[src/rtl/mem_arb_pkg.sv]
// Shared types for mem_port_arbiter: requester owner, read tag, arbitration
// states and read-latency bounds.
package mem_arb_pkg;

  typedef enum logic {
    OWNER_IF = 1'b0,
    OWNER_D  = 1'b1
  } owner_e;

  typedef struct packed {
    logic   valid;
    owner_e owner;
  } tag_t;

  typedef enum logic {
    DATA_PRI,
    FETCH_FORCED
  } arb_state_e;

  localparam int unsigned READ_LAT_MIN = 1;
  localparam int unsigned READ_LAT_MAX = 3;

  function automatic int unsigned clamp_lat(input int unsigned lat);
    if (lat < READ_LAT_MIN) return READ_LAT_MIN;
    if (lat > READ_LAT_MAX) return READ_LAT_MAX;
    return lat;
  endfunction

endpackage

[src/rtl/mem_arb_tag_pipe.sv]
// READ_LAT-deep shift register of read tags; output stage lines up with
// the memory's read data. Async reset drops every in-flight tag.
module mem_arb_tag_pipe
  import mem_arb_pkg::*;
#(
  parameter int unsigned READ_LAT = 1
) (
  input  logic clk_i,
  input  logic rst_i,
  input  tag_t tag_i,
  output tag_t tag_o,
  output logic busy_o
);

  localparam int unsigned TW = $bits(tag_t);
  localparam logic [TW*READ_LAT-1:0] VALID_MASK = {READ_LAT{2'b10}};

  logic [TW*READ_LAT-1:0] pipe_q, pipe_d;

  if (READ_LAT == 1) begin : g_one
    always_comb pipe_d = tag_i;
  end else begin : g_many
    always_comb pipe_d = {pipe_q[TW*(READ_LAT-1)-1:0], tag_i};
  end

  always_ff @(posedge clk_i or posedge rst_i) begin
    if (rst_i) pipe_q <= '0;
    else       pipe_q <= pipe_d;
  end

  always_comb begin
    tag_o  = pipe_q[TW*READ_LAT-1 -: TW];
    busy_o = |(pipe_q & VALID_MASK);
  end

endmodule

[src/rtl/mem_port_arbiter.sv]
// Arbitrates fetch and data ports onto one single-port synchronous RAM with
// anti-starvation for fetch. Define MEM_ARB_PERF_EN for wait/forced counters.
module mem_port_arbiter
  import mem_arb_pkg::*;
#(
  parameter int unsigned ADDR_W       = 12,
  parameter int unsigned READ_LAT     = 1,
  parameter int unsigned MAX_D_STREAK = 4
) (
  input  logic              clk,
  input  logic              rst,
  input  logic              if_req,
  input  logic [31:0]       if_addr,
  output logic              if_gnt,
  output logic              if_rvalid,
  output logic [31:0]       if_rdata,
  input  logic              d_req,
  input  logic              d_we,
  input  logic [31:0]       d_addr,
  input  logic [31:0]       d_wdata,
  input  logic [3:0]        d_wstrb,
  output logic              d_gnt,
  output logic              d_rvalid,
  output logic [31:0]       d_rdata,
  output logic              mem_en,
  output logic [3:0]        mem_we,
  output logic [ADDR_W-1:0] mem_addr,
  output logic [31:0]       mem_wdata,
  input  logic [31:0]       mem_rdata,
  output logic              busy
`ifdef MEM_ARB_PERF_EN
  ,
  output logic [31:0]       perf_if_wait,
  output logic [31:0]       perf_d_wait,
  output logic [31:0]       perf_forced
`endif
);

  localparam int unsigned LAT = clamp_lat(READ_LAT);
  localparam int unsigned SW  = $clog2(MAX_D_STREAK + 1);
  localparam logic [SW-1:0] STREAK_MAX = SW'(MAX_D_STREAK);

  arb_state_e    state_q;
  logic [SW-1:0] streak_q, streak_d;
  logic          forced;
  tag_t          tag_in, tag_out;
  logic          unused_addr_bits;

  always_comb unused_addr_bits = ^{if_addr[31:ADDR_W+2], if_addr[1:0],
                                   d_addr[31:ADDR_W+2], d_addr[1:0]};

  always_comb begin
    forced    = (state_q == FETCH_FORCED);
    d_gnt     = ~rst & d_req & ~(if_req & forced);
    if_gnt    = ~rst & if_req & ~d_gnt;
    mem_en    = d_gnt | if_gnt;
    mem_we    = '0;
    mem_addr  = '0;
    mem_wdata = '0;
    if (d_gnt) begin
      mem_addr = d_addr[ADDR_W+1:2];
      if (d_we) begin
        mem_we    = d_wstrb;
        mem_wdata = d_wdata;
      end
    end else if (if_gnt) begin
      mem_addr = if_addr[ADDR_W+1:2];
    end
    // Stores (including zero-strobe ones) occupy a pipe slot but never respond.
    tag_in.valid = if_gnt | (d_gnt & ~d_we);
    tag_in.owner = d_gnt ? OWNER_D : OWNER_IF;

    if (if_gnt || !if_req)                  streak_d = '0;
    else if (d_gnt && streak_q != STREAK_MAX) streak_d = streak_q + 1'b1;
    else                                    streak_d = streak_q;
  end

  always_ff @(posedge clk or posedge rst) begin
    if (rst) begin
      state_q  <= DATA_PRI;
      streak_q <= '0;
    end else begin
      streak_q <= streak_d;
      unique case (state_q)
        DATA_PRI:     if (streak_d == STREAK_MAX) state_q <= FETCH_FORCED;
        FETCH_FORCED: if (if_gnt || !if_req)      state_q <= DATA_PRI;
        default:                                  state_q <= DATA_PRI;
      endcase
    end
  end

  mem_arb_tag_pipe #(.READ_LAT(LAT)) u_tag_pipe (
    .clk_i (clk),
    .rst_i (rst),
    .tag_i (tag_in),
    .tag_o (tag_out),
    .busy_o(busy)
  );

  always_comb begin
    if_rvalid = tag_out.valid & (tag_out.owner == OWNER_IF);
    d_rvalid  = tag_out.valid & (tag_out.owner == OWNER_D);
    if_rdata  = if_rvalid ? mem_rdata : '0;
    d_rdata   = d_rvalid  ? mem_rdata : '0;
  end

`ifdef MEM_ARB_PERF_EN
  logic [31:0] perf_if_wait_q, perf_d_wait_q, perf_forced_q;

  always_ff @(posedge clk or posedge rst) begin
    if (rst) begin
      perf_if_wait_q <= '0;
      perf_d_wait_q  <= '0;
      perf_forced_q  <= '0;
    end else begin
      perf_if_wait_q <= perf_if_wait_q + {31'd0, if_req & ~if_gnt};
      perf_d_wait_q  <= perf_d_wait_q  + {31'd0, d_req & ~d_gnt};
      perf_forced_q  <= perf_forced_q  + {31'd0, if_gnt & forced};
    end
  end

  always_comb begin
    perf_if_wait = perf_if_wait_q;
    perf_d_wait  = perf_d_wait_q;
    perf_forced  = perf_forced_q;
  end
`endif

endmodule
[config.mk]
export PLATFORM = asap7
export DESIGN_NAME = mem_port_arbiter
export DESIGN_NICKNAME = d
export VERILOG_FILES = /design/src/rtl/mem_arb_pkg.sv /design/src/rtl/mem_arb_tag_pipe.sv /design/src/rtl/mem_port_arbiter.sv
export SDC_FILE = /design/constraint.sdc
export NUM_CORES = 1
export LEC_CHECK = 0
export BUFFER_PORTS_ARGS = -buffer_cell BUFx2_ASAP7_75t_R
export CORE_ASPECT_RATIO = 1.1
export CORE_MARGIN = 1.2
export CORE_UTILIZATION = 29
export CORNER = TC
export CTS_BUF_LIST = BUFx4_ASAP7_75t_R BUFx8_ASAP7_75t_R
export CTS_CLUSTER_DIAMETER = 5
export DETAILED_ROUTE_END_ITERATION = 8
export PLACE_DENSITY = 0.85
export SLEW_MARGIN = 20
export SYNTH_ARGS = -nofsm -noshare
export SYNTH_HDL_FRONTEND = slang
export SYNTH_SLANG_ARGS = --single-unit
[constraint.sdc]
# times in ps, capacitances in fF
create_clock -name clk -period 240 [get_ports clk]
set_clock_uncertainty 10 [all_clocks]
set_input_delay 12 -clock clk [delete_from_list [all_inputs] [get_ports clk]]
set_output_delay 12 -clock clk [all_outputs]
set_load 2 [all_outputs]
* After elaboration in Yosys (flattened, before gate mapping)
Cells that the tools add are included.
Word-level totals: word-level logic and storage cells 39, output and inout port bits 118, register bits 6, input bits 137
Cells by class: equal/unequal tests 2, reductions and logical operators 3, $add $sub $neg 1, bitwise gates (word level) 16, mux-type cells 14
Operators with widths (count):
- $mux 32 | 4
- $mux 12 | 2
- $and 1x1->1 | 8
- $mux 4 | 2
- $mux 3 | 2
- $not 1->1 | 6
- $add 3x1->3 const B | 1
- $eq 3x3->1 const B | 1
- $mux 1 | 3
- $ne 3x3->1 const B | 1
- $or 1x1->1 | 2
- $pmux 1 s2 | 1
- $logic_and 1x1->1 | 1
- $logic_not 1->1 | 1
- $logic_or 1x1->1 | 1

* Logic depth before layout (Yosys ltp)
Gate-level depths: netlist of run 1.
word-level depth 10, mapped depth 6, mapped depth without buffers 5

* Hierarchy
A second synthesis of run 1 with hierarchy kept.
Unflattened totals: cell total of the unflattened synthesis 180, area total of the unflattened synthesis 17.831 um2
By module, submodules not included:
- mem_port_arbiter | area an instance 16.738 um2, times used 1, cells an instance 173
- mem_arb_tag_pipe | area an instance 1.094 um2, times used 1, cells an instance 7

* Worst setup path before layout of run 1
OpenSTA, ideal clock, no wires.
kind register -> register, from register state_q (netlist: forced), to register state_q (netlist: forced), buffers on the path 1, setup slack 15.7 ps, required time 211.2 ps, arrival 195.6 ps, cell stages (with the launch flop) 6, path through DFFASRHQNx1 > OA211x2 > BUFx6f > AND4x1 > OA31x2 > AO21x2
On the way: longest elaborated chain between the ends 10
RTL lines:
- from (decl) | RTL line mem_port_arbiter.sv:43 | arb_state_e state_q;
- from (signal assigned) | RTL line mem_port_arbiter.sv:80 | state_q <= DATA_PRI;
- from (signal assigned) | RTL line mem_port_arbiter.sv:85 | DATA_PRI: if (streak_d == STREAK_MAX) state_q <= FETCH_FORCED;
- from (signal assigned) | RTL line mem_port_arbiter.sv:86 | FETCH_FORCED: if (if_gnt || !if_req) state_q <= DATA_PRI;
- $and 1x1->1 | RTL line mem_port_arbiter.sv:54 | d_gnt = ~rst & d_req & ~(if_req & forced);
- $not 1->1 | RTL line mem_port_arbiter.sv:54
- $and 1x1->1 | RTL line mem_port_arbiter.sv:54
- $not 1->1 | RTL line mem_port_arbiter.sv:55 | if_gnt = ~rst & if_req & ~d_gnt;
- $and 1x1->1 | RTL line mem_port_arbiter.sv:55
- $logic_or 1x1->1 | RTL line mem_port_arbiter.sv:73, mem_port_arbiter.sv:86
- $mux 3 | RTL line mem_port_arbiter.sv:73 | if (if_gnt || !if_req) streak_d = '0;
- $eq 3x3->1 | RTL line mem_port_arbiter.sv:85
- $mux 1 | RTL line mem_port_arbiter.sv:85
- $pmux 1 s2 * | RTL line mem_port_arbiter.sv:84 | unique case (state_q)
Mark *: on every way between the ends. The rest lies on a longest branch, timed or not.

* Final worst setup path of run 1
from register state_q (netlist: forced), to output port mem_addr[4]
On the way: longest elaborated chain between the ends 7
RTL lines:
- $and 1x1->1 * | RTL line mem_port_arbiter.sv:54
- $not 1->1 * | RTL line mem_port_arbiter.sv:54
- $and 1x1->1 * | RTL line mem_port_arbiter.sv:54
- $not 1->1 | RTL line mem_port_arbiter.sv:55
- $and 1x1->1 | RTL line mem_port_arbiter.sv:55
- $mux 12 | RTL line mem_port_arbiter.sv:66 | end else if (if_gnt) begin
- $mux 12 * | RTL line mem_port_arbiter.sv:60 | if (d_gnt) begin
- to (decl) | RTL line mem_port_arbiter.sv:27 | output logic [ADDR_W-1:0] mem_addr,
Marks and branches as above.

==> impl_metrics.tcl, run 1 <==
set metrics [dict create \
    run_status "finished, violations left" \
    violations "negative setup slack" \
    slew_headroom_pct 60.7 \
    final_layout_size_suffix_gt1_share_pct 76.1 \
    cellInternalPower_mw 0.119 \
    power.sequential.fraction_pct 10.8 \
    worstSetupPathType "reg -> out" \
    leakagePower_nw 50.0 \
    grt_usage_pct 9.94 \
    insertion_delay_ps 45 \
    gp_congestion 0.571 \
    gr-total-overflow 0 \
    synthDistinctLibCells 18 \
    critPathCaptureType "primary output" \
    hold_ws_ps 0.269 \
    p_sw_mw 0.0703 \
    adder_cell_fraction_of_synth_area_pct 0 \
    syn-mean-instance-area_sq_um 0.101 \
    number_of_antenna_violating_nets_in_the_routed_design 0 \
    grt_util_m2_pct 20.8 \
    crit_path_max_incr_delay_ps 60 \
    final_util_pct 70.5 \
    detail_route.wirelength_um 998 \
    clock_sinks 6 \
    core_sq_um 56.7 \
    netlist_top_cells_area "AND3x1 (37%), AND2x2 (17%), DFFASRHQNx1 (13%), AO22x2 (7.7%), BUFx2 (7.7%)" \
    synth_area_sq_um 17.0 \
    place_hpwl_um 728 \
    clock_power_share_pct 17.1 \
    route.detailed.wl_per_inst_um 2.21 \
    ir_worst_vdd_mv 1.71 \
    clock_tree.htree_level_count 1 \
    max-cap-violations 0 \
    combinationalPowerShare_pct 72.1 \
    synth_async_sr_flop_share_pct 100 \
    biggest_area_consumer_among_synthesized_cells "AND3x1" \
    via_density_per_instance 6.20 \
    worst_path_max_delay_cell "DFFASRHQNx1" \
    finalSetupViolations 57 \
    synth_simple_gate_area_share_pct 56.3 \
    crit_arrival_ps 249 \
    pwr_density_cell_mw_per_mm2 4730 \
    numCtsBuffers 3 \
    finalMaxSlewViolations 0 \
    final.period_utilization_pct 113 \
    grt.m4_usage_pct 7.66 \
    post_synth_most_frequent_cells "AND3x1 (71), AND2x2 (34), BUFx2 (18)" \
    synthCells 169 \
    final_std_cell_area_no_fill_sq_um 39.9 \
    wire_length_of_the_first_global_routing_pass_um 1340 \
    swShare_pct 37.2 \
    clock_tree.root_cell "BUFx4" \
    tightestPinTransition_ps 126 \
    post-route-drc-count 0 \
    first_global_vias 2504 \
    xor_xnor_share_of_the_synthesized_area_pct 0 \
    cp_cell_sequence "OA211x2 -> INVx2 -> AND3x4 -> BUFx6f -> AO22x2 -> BUFx6f" \
    fp.dieH_um 10.4 \
    antennaDiodeCount 0 \
    worstSetupStartpoint "forced" \
    cts_tree "built" \
    die-area_sq_um 101 \
    floorplan.initialDensity_pct 30.0 \
    synthDominantCellAreaShare_pct 36.5 \
    final.setup.worst_slack_ps -30.7 \
    num_io_pins 255 \
    max_freq_mhz 3690 \
    synth_compound_area_share_pct 18.1 \
    first_iter_violations 83 \
    synth_sequential_area_ratio_pct 13.4 \
    crit_buf_inv 3 \
    globalRoute.busiestLayer "M2" \
    die-width_um 9.70 \
    synthToLayoutAreaGrowth_pct 135 \
    required_ps 218 \
    detailedRoute.firstPassIterationCount 4 \
    yosysWarningCount 1 \
    floorplan.rows 29 \
    synth-seq-cells 6 \
    synth_comb_area_leader "simple AND/OR/NAND/NOR gates" \
    rsz0062_at_grt "yes" \
    worst_hold_startpoint "d_req" \
    clock_tree.buffer_depth 2 \
    critPathLaunchType "flop" \
    pin_count_of_the_biggest_net_entering_global_routing 38 \
    finalWorstPathRequiredPeriod_ps 271 \
    critical_path.reg2reg.startpoint "forced" \
    finalHoldViolations 0 \
    dr_total_vias 2796 \
    place_area_sq_um 34.0 \
    synthMostInstantiatedCell "AND3x1" \
    finalNetCount 532 \
    use_m3_pct 16.0 \
    path_common_cell "BUFx6f" \
    timing.critical_path.fanout_max 7 \
    numPortBuffers 214 \
    class_of_the_most_critical_hold_timing_path "in -> reg" \
    crit_family "compound AO/OA/AOI/OAI gates" \
    synth_ff_type "DFFASRHQNx1" \
    clk_transition_reported_paths_ps 12 \
]
==> path summary, 6_finish.rpt <==
kind	endpoint	slack [ps]	cells past startpoint
worst min register to register	streak_q[0]	71	2
min in group asynchronous	forced	2	4
worst min-delay path	u_tag_pipe.tag_o[1]	0.3	3
max in group asynchronous	streak_q[1]	200	4
worst max-delay path	mem_addr[4]	-31	6
worst max register to register	forced	-28	7
==> flip-flops by register name, indices dropped and copies added, names as in the netlist <==
register and cells:
u_tag_pipe.tag_o 2, forced 1, streak_q 3
==> per-layer routing <==
metal	wire (um)	up-vias	share of wire (%)
M7	0	-	0
M6	0	0	0
M5	82	0	8.2
M4	171	77	17
M3	389	306	39
M2	354	1376	35
M1	-	1037	-
==> worst min-delay path, stage by stage <==
cell and delay, ps:
BUFx2 16, OA21x2 24, OA21x2 15
==> kinds of logic after synthesis <==
logic type      after synthesis
simple gates                109
other cells                   1
buf+inv                      29
flops                         6
compound gates               24
==> layout make-up <==
cell class	count	area [sq um]
repair buffers	236	21.2
fillers	274	16.7
multi-input cells	133	13.7
flip-flops and latches	6	2.27
well taps	58	1.69
inverters	9	0.452
clock buffers	3	0.306
tie cells	6	0.262
==> power by group through the flow <==
stage / Sequential (mW) / Combinational, mW / Clock [mW]
final: 0.0204 / 0.136 / 0.0324
after floorplan: 0.0211 / 0.0544 / 0
after CTS: 0.0206 / 0.123 / 0.0327
after global routing: 0.0205 / 0.141 / 0.0346
after detailed placement: 0.0206 / 0.112 / 0
after global placement: 0.0206 / 0.110 / 0
==> placed cells by master, fill, tap and decap left out, types with 2 or more instances in the layout <==
cell / netlist / layout
AO22x2: 9 / 12
DFFASRHQNx1: 6 / 6
OA21x2: 6 / 6
OA211x2: 2 / 2
AND4x1: 3 / 3
BUFx6f: 2 / 48
AND3x1: 71 / 70
BUFx3: 0 / 12
BUFx4: 0 / 3
AND2x4: 0 / 15
INVx1: 8 / 7
BUFx2: 18 / 174
TIEHIx1: 1 / 6
AND2x2: 34 / 19
==> metrics by stage <==
stage	power [mW]	instances	setup TNS [ps]	setup WS (ps)
finish	0.189	451	-1281	-30.7
global route	0.196	451	-1767	-36.9
CTS	0.176	445	-1237	-30.1
detailed placement	0.132	435	0	1.36
global placement	0.131	435	0	4.98
floorplan	0.0754	174	0	15.7
==> repair_timing <==
item / 4_1_cts / 5_1_grt
gates resized for setup: 41 / 92
endpoints found under the hold margin: 7 / 0
endpoints found under the setup margin: 78 / 114
hold buffers: 1 / 0
pin swaps: 1 / 16
cloned: 3 / 3
setup buffers: 3 / 3
No activity file was read; power rests on OpenSTA's default activity.
==> run 2, diff against run 1 <==
clock period = 301 ps   (was 240 ps; I/O delays follow)
==> run 2 against run 1 <==
- the flow now finishes without violations
- design area decreased by 15%
- final cell count down 2.9%
- setup slack better by 45 ps
- clock power down 19%
- critical path type unchanged
==> impl_metrics.tcl, run 2 (synthesis results as in run 1) <==
set metrics [dict create \
    crit_arrival_ps 262 \
    class_of_the_most_critical_hold_timing_path "in -> reg" \
    clock_tree.htree_level_count 1 \
    final.period_utilization_pct 95.4 \
    timing.critical_path.fanout_max 46 \
    post-route-drc-count 0 \
    clk_transition_reported_paths_ps 12 \
    dr_total_vias 2542 \
    number_of_antenna_violating_nets_in_the_routed_design 0 \
    finalMaxSlewViolations 0 \
    dp_cells 430 \
    final.setup.worst_slack_ps 13.8 \
    cts_tree "built" \
    grt_util_m2_pct 20.2 \
    required_ps 276 \
    combinationalPowerShare_pct 67.3 \
    die-area_sq_um 101 \
    slew_headroom_pct 62.0 \
    rsz0062_at_grt "no" \
    first_iter_violations 65 \
    place_hpwl_um 729 \
    swShare_pct 38.7 \
    ir_worst_vdd_mv 1.11 \
    detail_route.wirelength_um 838 \
    final_std_cell_area_no_fill_sq_um 34.1 \
    clock_sinks 6 \
    leakagePower_nw 35.2 \
    setup_slack_placement_ps 25.9 \
    crit_path_max_incr_delay_ps 64 \
    power.sequential.fraction_pct 12.6 \
    route.detailed.wl_per_inst_um 1.91 \
    floorplan.initialDensity_pct 30.0 \
    worst_path_max_delay_cell "DFFASRHQNx1" \
    run_status "finished clean" \
    crit_family "compound AO/OA/AOI/OAI gates" \
    num_io_pins 255 \
    place_area_sq_um 33.3 \
    numCtsBuffers 3 \
    finalSetupViolations 0 \
    via_density_per_instance 5.80 \
    tns_ps 0 \
    cellInternalPower_mw 0.0796 \
    largest_register_ffs 3 \
    max-cap-violations 0 \
    wire_length_of_the_first_global_routing_pass_um 1270 \
    synthToLayoutAreaGrowth_pct 101 \
    worstSetupPathType "reg -> out" \
    layout_common_cells "BUFx2 (217), AND3x1 (70), AND2x2 (34)" \
    largest-register "streak_q" \
    gp_congestion 0.576 \
    grt_usage_pct 9.54 \
    finalHoldViolations 0 \
    max_freq_mhz 3480 \
    tightestPinTransition_ps 122 \
    detailedRoute.firstPassIterationCount 3 \
    grt.m4_usage_pct 7.78 \
    fp.dieH_um 10.4 \
    p_sw_mw 0.0503 \
    crit_buf_inv 2 \
    clock_tree.buffer_depth 2 \
    pwr_density_cell_mw_per_mm2 3810 \
    clock_power_share_pct 20.1 \
    pin_count_of_the_biggest_net_entering_global_routing 47 \
    final_layout_size_suffix_gt1_share_pct 73.9 \
    critPathCaptureType "primary output" \
    insertion_delay_ps 45 \
    core_sq_um 56.7 \
    cp_cell_sequence "OA211x2 -> BUFx4f -> AO22x2 -> BUFx2" \
    finalWorstPathRequiredPeriod_ps 287 \
    globalRoute.busiestLayer "M2" \
    final_cells 438 \
    clock_tree.root_cell "BUFx4" \
    antennaDiodeCount 0 \
    critPathLaunchType "flop" \
    use_m3_pct 15.2 \
    die-width_um 9.70 \
    floorplan.rows 29 \
    finalNetCount 519 \
    num-fill-cells 337 \
    gr-total-overflow 0 \
    first_global_vias 2441 \
    mostFrequentLayoutCell "BUFx2" \
    numPortBuffers 214 \
]
==> run 2: worst register-to-register path: stages (launching register included) <==
cell,delay [ps]
DFFASRHQNx1,62
OA211x2,39
BUFx3,25
AND4x1,38
OA31x2,31
AO21x2,20
==> run 2: layout make-up <==
| class | count | area [sq um] | area share, % |
|---|---|---|---|
| inverter | 9 | 0.437 | 1.28 |
| clock buffer | 3 | 0.306 | 0.897 |
| multi-input combinational | 133 | 12.8 | 37.4 |
| tie | 6 | 0.262 | 0.769 |
| timing repair buffer | 223 | 16.4 | 48.0 |
| sequential | 6 | 2.27 | 6.67 |
| tap | 58 | 1.69 | 4.96 |
==> run 2: metal layers <==
metal / wire, um / part of all wire, %
M3: 310 / 37
M5: 68 / 8.1
M2: 305 / 36
M6: 0 / 0
M4: 154 / 18
M7: 0 / 0
==> run 2: what timing repair did <==
action	CTS	global route
resized for setup	3	1
cloned	0	0
setup buffers	2	0
pin swaps	1	0
hold buffers	3	0
endpoints found under the hold margin	9	0
setup endpoints to repair	49	6
==> run 2: power by group through the flow <==
stage / logic, mW / registers [mW] / clock network [mW]
floorplan: 0.0433 / 0.0168 / 0
global route: 0.0916 / 0.0165 / 0.0272
detailed placement: 0.0861 / 0.0167 / 0
CTS: 0.0876 / 0.0164 / 0.0261
finish: 0.0874 / 0.0164 / 0.0262
global placement: 0.0852 / 0.0166 / 0
==> run 2: through the flow <==
| stage | util, % | power, mW | hold WS (ps) |
|---|---|---|---|
| after floorplan | - | 0.0601 | -11.4 |
| after global placement | 58.7 | 0.102 | 18.6 |
| after detailed placement | 58.7 | 0.103 | 19.2 |
| after CTS | 60.0 | 0.130 | 2.51 |
| after global routing | 60.2 | 0.135 | 3.34 |
| final | 60.2 | 0.130 | 2.63 |
==> run 2: final timing paths <==
path	start	endpoint	slack (ps)	cells after the start
setup / recovery	forced	mem_addr[3]	14	4
hold / removal	d_req	u_tag_pipe.tag_o[1]	3	3
setup reg to reg	forced	forced	59	5
hold reg to reg	forced	forced	67	1
max in group asynchronous	rst	u_tag_pipe.tag_o[0]	256	4
min in group asynchronous	rst	streak_q[0]	5	4
